### src/rtl/fp_mult_pipe.sv
`default_nettype none
// ============================================================================
// Module      : fp_mult_pipe
// Description : Parametrised 3-stage pipelined floating-point multiplier with
//               valid/ready flow control, round-to-nearest-even, FTZ handling
//               of subnormals, special-case handling, status flags and a
//               sideband tag carried with each operand pair.
// Revision    : 1.0 - initial release
// ============================================================================
module fp_mult_pipe #(
  parameter int EXP_W = 8,
  parameter int MAN_W = 23,
  parameter int TAG_W = 8
) (
  input  logic                   clk,
  input  logic                   rst_n,
  input  logic                   in_valid,
  output logic                   in_ready,
  input  logic [EXP_W+MAN_W:0]   a,
  input  logic [EXP_W+MAN_W:0]   b,
  input  logic [TAG_W-1:0]       in_tag,
  output logic                   out_valid,
  input  logic                   out_ready,
  output logic [EXP_W+MAN_W:0]   result,
  output logic [TAG_W-1:0]       out_tag,
  output logic [3:0]             flags
);

  localparam int W  = 1 + EXP_W + MAN_W;
  localparam int PW = 2 * MAN_W + 2;
  localparam int EW = EXP_W + 2;
  localparam logic [EW-1:0]        BIAS    = EW'((1 << (EXP_W - 1)) - 1);
  localparam logic signed [EW-1:0] EXP_MAX = EW'((1 << EXP_W) - 1);
  localparam logic [W-1:0]         QNAN    = {1'b0, {EXP_W{1'b1}}, 1'b1, {(MAN_W-1){1'b0}}};

  // The whole pipeline advances as one unit whenever the output slot frees up.
  logic w_adv;
  assign w_adv    = ~out_valid | out_ready;
  assign in_ready = w_adv;

  // ---------------- Stage 1: unpack, classify, multiply --------------------
  logic             w_a_sign, w_b_sign, w_sign;
  logic [EXP_W-1:0] w_a_exp, w_b_exp;
  logic [MAN_W-1:0] w_a_frac, w_b_frac;
  logic             w_a_zero, w_b_zero, w_a_inf, w_b_inf, w_a_nan, w_b_nan;
  logic [PW-1:0]    w_prod;
  logic signed [EW-1:0] w_exp_sum;
  logic             w_s1_special, w_s1_spec_inv;
  logic [W-1:0]     w_s1_spec_res;

  assign w_a_sign = a[W-1];
  assign w_b_sign = b[W-1];
  assign w_a_exp  = a[W-2:MAN_W];
  assign w_b_exp  = b[W-2:MAN_W];
  assign w_a_frac = a[MAN_W-1:0];
  assign w_b_frac = b[MAN_W-1:0];
  assign w_sign   = w_a_sign ^ w_b_sign;

  // Zero exponent covers both true zeros and subnormals (flushed to zero).
  assign w_a_zero = (w_a_exp == '0);
  assign w_b_zero = (w_b_exp == '0);
  assign w_a_inf  = (&w_a_exp) & ~(|w_a_frac);
  assign w_b_inf  = (&w_b_exp) & ~(|w_b_frac);
  assign w_a_nan  = (&w_a_exp) & (|w_a_frac);
  assign w_b_nan  = (&w_b_exp) & (|w_b_frac);

  assign w_prod    = PW'({1'b1, w_a_frac}) * PW'({1'b1, w_b_frac});
  assign w_exp_sum = {2'b00, w_a_exp} + {2'b00, w_b_exp} - BIAS;

  // Special operands fix the result up front; arithmetic is then ignored.
  always_comb begin
    w_s1_special  = 1'b0;
    w_s1_spec_inv = 1'b0;
    w_s1_spec_res = '0;
    if (w_a_nan | w_b_nan | (w_a_inf & w_b_zero) | (w_a_zero & w_b_inf)) begin
      w_s1_special  = 1'b1;
      w_s1_spec_inv = 1'b1;
      w_s1_spec_res = QNAN;
    end else if (w_a_inf | w_b_inf) begin
      w_s1_special  = 1'b1;
      w_s1_spec_res = {w_sign, {EXP_W{1'b1}}, {MAN_W{1'b0}}};
    end else if (w_a_zero | w_b_zero) begin
      w_s1_special  = 1'b1;
      w_s1_spec_res = {w_sign, {(W-1){1'b0}}};
    end
  end

  logic                 r_s1_valid, r_s1_sign, r_s1_special, r_s1_spec_inv;
  logic [TAG_W-1:0]     r_s1_tag;
  logic [PW-1:0]        r_s1_prod;
  logic signed [EW-1:0] r_s1_exp;
  logic [W-1:0]         r_s1_spec_res;

  // Stage 1 register: captures the raw product and classification.
  always_ff @(posedge clk or negedge rst_n) begin
    if (!rst_n) begin
      r_s1_valid    <= 1'b0;
      r_s1_sign     <= 1'b0;
      r_s1_special  <= 1'b0;
      r_s1_spec_inv <= 1'b0;
      r_s1_tag      <= '0;
      r_s1_prod     <= '0;
      r_s1_exp      <= '0;
      r_s1_spec_res <= '0;
    end else if (w_adv) begin
      r_s1_valid    <= in_valid;
      r_s1_sign     <= w_sign;
      r_s1_special  <= w_s1_special;
      r_s1_spec_inv <= w_s1_spec_inv;
      r_s1_tag      <= in_tag;
      r_s1_prod     <= w_prod;
      r_s1_exp      <= w_exp_sum;
      r_s1_spec_res <= w_s1_spec_res;
    end
  end

  // ---------------- Stage 2: normalise, extract guard/sticky ---------------
  // Product of two [1,2) significands lies in [1,4); the top bit drops here.
  logic [PW-2:0]        w_norm;
  logic [MAN_W-1:0]     w_s2_frac;
  logic                 w_s2_guard, w_s2_sticky;
  logic signed [EW-1:0] w_s2_exp;

  assign w_norm      = r_s1_prod[PW-1] ? r_s1_prod[PW-2:0] : {r_s1_prod[PW-3:0], 1'b0};
  assign w_s2_frac   = w_norm[PW-2 -: MAN_W];
  assign w_s2_guard  = w_norm[PW-2-MAN_W];
  assign w_s2_sticky = |w_norm[PW-3-MAN_W:0];
  assign w_s2_exp    = r_s1_exp + EW'(r_s1_prod[PW-1]);

  logic                 r_s2_valid, r_s2_sign, r_s2_special, r_s2_spec_inv;
  logic                 r_s2_guard, r_s2_sticky;
  logic [TAG_W-1:0]     r_s2_tag;
  logic [MAN_W-1:0]     r_s2_frac;
  logic signed [EW-1:0] r_s2_exp;
  logic [W-1:0]         r_s2_spec_res;

  // Stage 2 register: normalised mantissa with rounding information.
  always_ff @(posedge clk or negedge rst_n) begin
    if (!rst_n) begin
      r_s2_valid    <= 1'b0;
      r_s2_sign     <= 1'b0;
      r_s2_special  <= 1'b0;
      r_s2_spec_inv <= 1'b0;
      r_s2_guard    <= 1'b0;
      r_s2_sticky   <= 1'b0;
      r_s2_tag      <= '0;
      r_s2_frac     <= '0;
      r_s2_exp      <= '0;
      r_s2_spec_res <= '0;
    end else if (w_adv) begin
      r_s2_valid    <= r_s1_valid;
      r_s2_sign     <= r_s1_sign;
      r_s2_special  <= r_s1_special;
      r_s2_spec_inv <= r_s1_spec_inv;
      r_s2_guard    <= w_s2_guard;
      r_s2_sticky   <= w_s2_sticky;
      r_s2_tag      <= r_s1_tag;
      r_s2_frac     <= w_s2_frac;
      r_s2_exp      <= w_s2_exp;
      r_s2_spec_res <= r_s1_spec_res;
    end
  end

  // ---------------- Stage 3: round, range-check, pack ----------------------
  logic                 w_round_up, w_carry;
  logic [MAN_W-1:0]     w_frac_rnd;
  logic signed [EW-1:0] w_e3;
  logic [W-1:0]         w_res;
  logic [3:0]           w_flags;

  assign w_round_up           = r_s2_guard & (r_s2_sticky | r_s2_frac[0]);
  assign {w_carry, w_frac_rnd} = {1'b0, r_s2_frac} + {{MAN_W{1'b0}}, w_round_up};
  assign w_e3                 = r_s2_exp + EW'(w_carry);

  // Final packing; flags are {invalid, overflow, underflow, inexact}.
  always_comb begin
    w_res   = '0;
    w_flags = 4'b0000;
    if (r_s2_special) begin
      w_res   = r_s2_spec_res;
      w_flags = {r_s2_spec_inv, 3'b000};
    end else if (w_e3 >= EXP_MAX) begin
      w_res   = {r_s2_sign, {EXP_W{1'b1}}, {MAN_W{1'b0}}};
      w_flags = 4'b0101;
    end else if (w_e3[EW-1] || (w_e3 == '0)) begin
      w_res   = {r_s2_sign, {(W-1){1'b0}}};
      w_flags = 4'b0011;
    end else begin
      w_res   = {r_s2_sign, w_e3[EXP_W-1:0], w_frac_rnd};
      w_flags = {3'b000, r_s2_guard | r_s2_sticky};
    end
  end

  // Output register: holds its contents while the consumer stalls.
  always_ff @(posedge clk or negedge rst_n) begin
    if (!rst_n) begin
      out_valid <= 1'b0;
      result    <= '0;
      out_tag   <= '0;
      flags     <= 4'b0000;
    end else if (w_adv) begin
      out_valid <= r_s2_valid;
      result    <= w_res;
      out_tag   <= r_s2_tag;
      flags     <= w_flags;
    end
  end

endmodule
`default_nettype wire

### config.mk
export PLATFORM = asap7
export DESIGN_NAME = fp_mult_pipe
export DESIGN_NICKNAME = d
export VERILOG_FILES = /design/src/rtl/fp_mult_pipe.sv
export SDC_FILE = /design/constraint.sdc
export NUM_CORES = 2
export LEC_CHECK = 0
export ABC_AREA = 1
export BUFFER_PORTS_ARGS = -buffer_cell BUFx2_ASAP7_75t_R
export CORE_UTILIZATION = 48
export CORNER = BC
export DETAILED_ROUTE_END_ITERATION = 7
export HOLD_SLACK_MARGIN = 2.0
export PLACE_DENSITY = 0.68
export REMOVE_ABC_BUFFERS = 1
export SLEW_MARGIN = 20
export SYNTH_ARGS = -nofsm -noshare
export SYNTH_HDL_FRONTEND = slang
export SYNTH_SLANG_ARGS = --single-unit
### constraint.sdc
# times in ps, capacitances in fF
create_clock -name clk -period 860 [get_ports clk]
set_input_delay 172 -clock clk [delete_from_list [all_inputs] [get_ports clk]]
set_output_delay 172 -clock clk [all_outputs]
set_load 2 [all_outputs]
==> results.yml <==
run_status:
  status: "complete, no violations"
grt:
  grt_overflow_total: 0
  grt_busiest_layer: "M2"
  grtUsagem2_pct: 25.3
  track_usage_pct: 9.92
  grt_pass1_vias: 24200
  grt_pass1_wl_mm: 12.3
  use_m4_pct: 1.99
  grt_max_degree: 114
  m3_usage_pct: 19.8
floorplanning:
  die_w_um: 30.5
  fp.dieH_um: 30.5
  die_area_sq_um: 932
  core_sq_um: 807
  io_pins: 122
  start_util_pct: 48.4
  num_rows: 105
placed_design:
  gp_congestion: 0.596
  dp_hpwl_mm: 6.17
  port_buffers: 121
clocking:
  clk_latency_ps: 62
  cts_setup_buffers: 0
  cts-htree-levels: 4
  clock_path_buffers: 2
  worst_setup_hold_path_clk_slew_ps: 10
  cts_tree: "built"
  cts_sinks: 166
  cts_made_buffers: 17
  cts_resized: 0
  root_buffer: "BUFx8"
  hold_buffers: 0
cells_and_area:
  n_antenna_cell: 0
  area_growth_pct: 6.26
  multi_input_area_sq_um: 274
  fillers: 4494
  final_core_util_pct: 51.5
  regArea_sq_um: 62.9
  nets: 4193
  drive_above_1_share_pct: 30.0
synth:
  yosysWarnings: 1
  synth_ff_type: "DFFASRHQNx1"
  yosysSeqAreaShare_pct: 16.1
  synthArstFlopShare_pct: 100
  ys_types: 42
  synthCells: 3446
  synth-seq-cells: 166
  netlist_area_sq_um: 391
  syn_area_per_cell_sq_um: 0.113
critical_path:
  required_ps: 902
  cp-end-kind: "flip-flop"
  crit_fanout: 15
  cp_data_arrival_time_ps: 815
  slowest_stage: "FAx1"
  slowest_delay_ps: 49
  cp-start-kind: "primary input"
  critical_path.startpoint: "b[2]"
  r2r-start: "r_s2_guard$_DFFE_PN0P_"
  worstSetupPathType: "in2reg"
sta:
  skew_ps: 5.38
  post-route-period-util_pct: 89.9
  rsz0062_at_grt: "no"
  report.final.hold_viol_count: 0
  max_freq_mhz: 1290
  finalHoldWorstSlack_ps: 38.0
  finalCriticalPeriod_ps: 773
  final_max_slew_viol_count: 0
  tightest_slew_ps: 235
  finalSetupViolCount: 0
  slew_headroom_pct: 26.7
drt:
  vias: 25400
  firstDrtPassIters: 6
  drtAntennaViolNets: 0
  drc_errors: 0
  wl_mm: 7.32
  vias_per_cell: 6.49
  drt-wirelength-per-cell_um: 1.87
  drt_iter0_drc: 618
flow_run:
  maxCapViolations: 0
worst_hold_path:
  hold_class: "reg2reg"
  hold_start: "r_s1_prod[6]$_DFFE_PN0P_"
-- final cells by class --
cell class                      count  area share (%)
Tie cell                          166            1.75
Clock inverter                     13           0.579
Clock buffer                       19            1.34
Multi-Input combinational cell   2179            66.1
Sequential cell                   166            15.2
Timing Repair Buffer              173            3.31
Inverter                          939            9.91
Tap cell                          263            1.85
-- path summary, 6_finish.rpt --
check	end	slack, ps	depth (start not counted)
worst max-delay path	r_s1_prod[39]$_DFFE_PN0P_	87	28
worst min-delay path	r_s1_prod[6]$_DFFE_PN0P_	38	1
worst max register to register	result[19]$_DFFE_PN0P_	413	14
worst min register to register	r_s1_prod[6]$_DFFE_PN0P_	38	1
max in group asynchronous	r_s2_frac[22]$_DFFE_PN0P_	601	2
min in group asynchronous	out_tag[1]$_DFFE_PN0P_	127	1
-- synth_stat cells (all sizes together) (25+ instances only) --
cell type	number	area, sq um
NAND2	157	14.0
DFFASRHQN	166	62.9
INV	939	41.1
AND3	52	4.55
NOR2	178	15.6
FA	475	97.0
OA21	41	4.18
OAI22	25	3.65
AOI21	50	5.83
BUF	161	12.2
AND2	590	51.6
OAI21	65	7.58
XOR2	191	30.7
AO21	206	18.0
XNOR2	37	5.93
-- metal layers --
layer	vias to the layer above	wire length [um]
M1	9199	-
M2	14700	2790
M3	1470	3600
M4	85	796
M5	0	125
M6	0	0
M7	-	0
-- flip-flops by register name, summed over array words and instances (netlist names), 3 cells and up --
register and count:
r_s1_prod 48, result 32, r_s2_frac 23, r_s1_exp 10
r_s2_exp 10, out_tag 8, r_s1_tag 8, r_s2_tag 8
flags 4, r_s1_spec_res 3, r_s2_spec_res 3
-- through the flow --
step	cell area, sq um	setup TNS (ps)	instances	setup slack [ps]
final	415	0	3918	86.8
after detailed placement	407	0	3886	34.2
after global placement	407	0	3886	41.7
after global routing	415	0	3918	61.4
after CTS	415	0	3918	92.1
after floorplan	386	-42042	3450	-413
-- cell usage in the layout (no fill, tap or decap), types with 14 or more instances in the layout --
cell,count
AND2x2,590
AND3x1,52
AO21x1,206
AO32x1,14
AOI21x1,50
BUFx16f,16
BUFx2,121
BUFx3,47
DFFASRHQNx1,166
FAx1,475
INVx1,934
NAND2x1,153
NAND3x1,16
NOR2x1,176
OA21x2,41
OAI21x1,65
OAI22x1,25
TIEHIx1,166
XNOR2x2,37
XOR2x2,188
-- cells by family (layout without fill, tap and decap cells) --
kind of cell,count (synthesis),after routing,share of synthesized area [%]
DFF,166,166,16.1
and+or+nand+nor,1045,1045,24.5
AOI/OAI and AO/OA,426,426,11.4
buffers and inverters,1100,1144,13.7
other,1,166,0.0112
xor gates and xnor gates,228,228,9.37
adders and majority gates,480,480,25.0
-- worst max-delay path: cells and delay by family --
family,cells,cell delay [ps]
xor gates and xnor gates,2,56
and+or+nand+nor,2,38
AOI/OAI and AO/OA,8,142
adders and majority gates,7,245
buffers and inverters,9,152
Power is left out: the tool's default activity adds up to more than one toggle a clock period on the data nets, which glitch-free logic cannot reach.
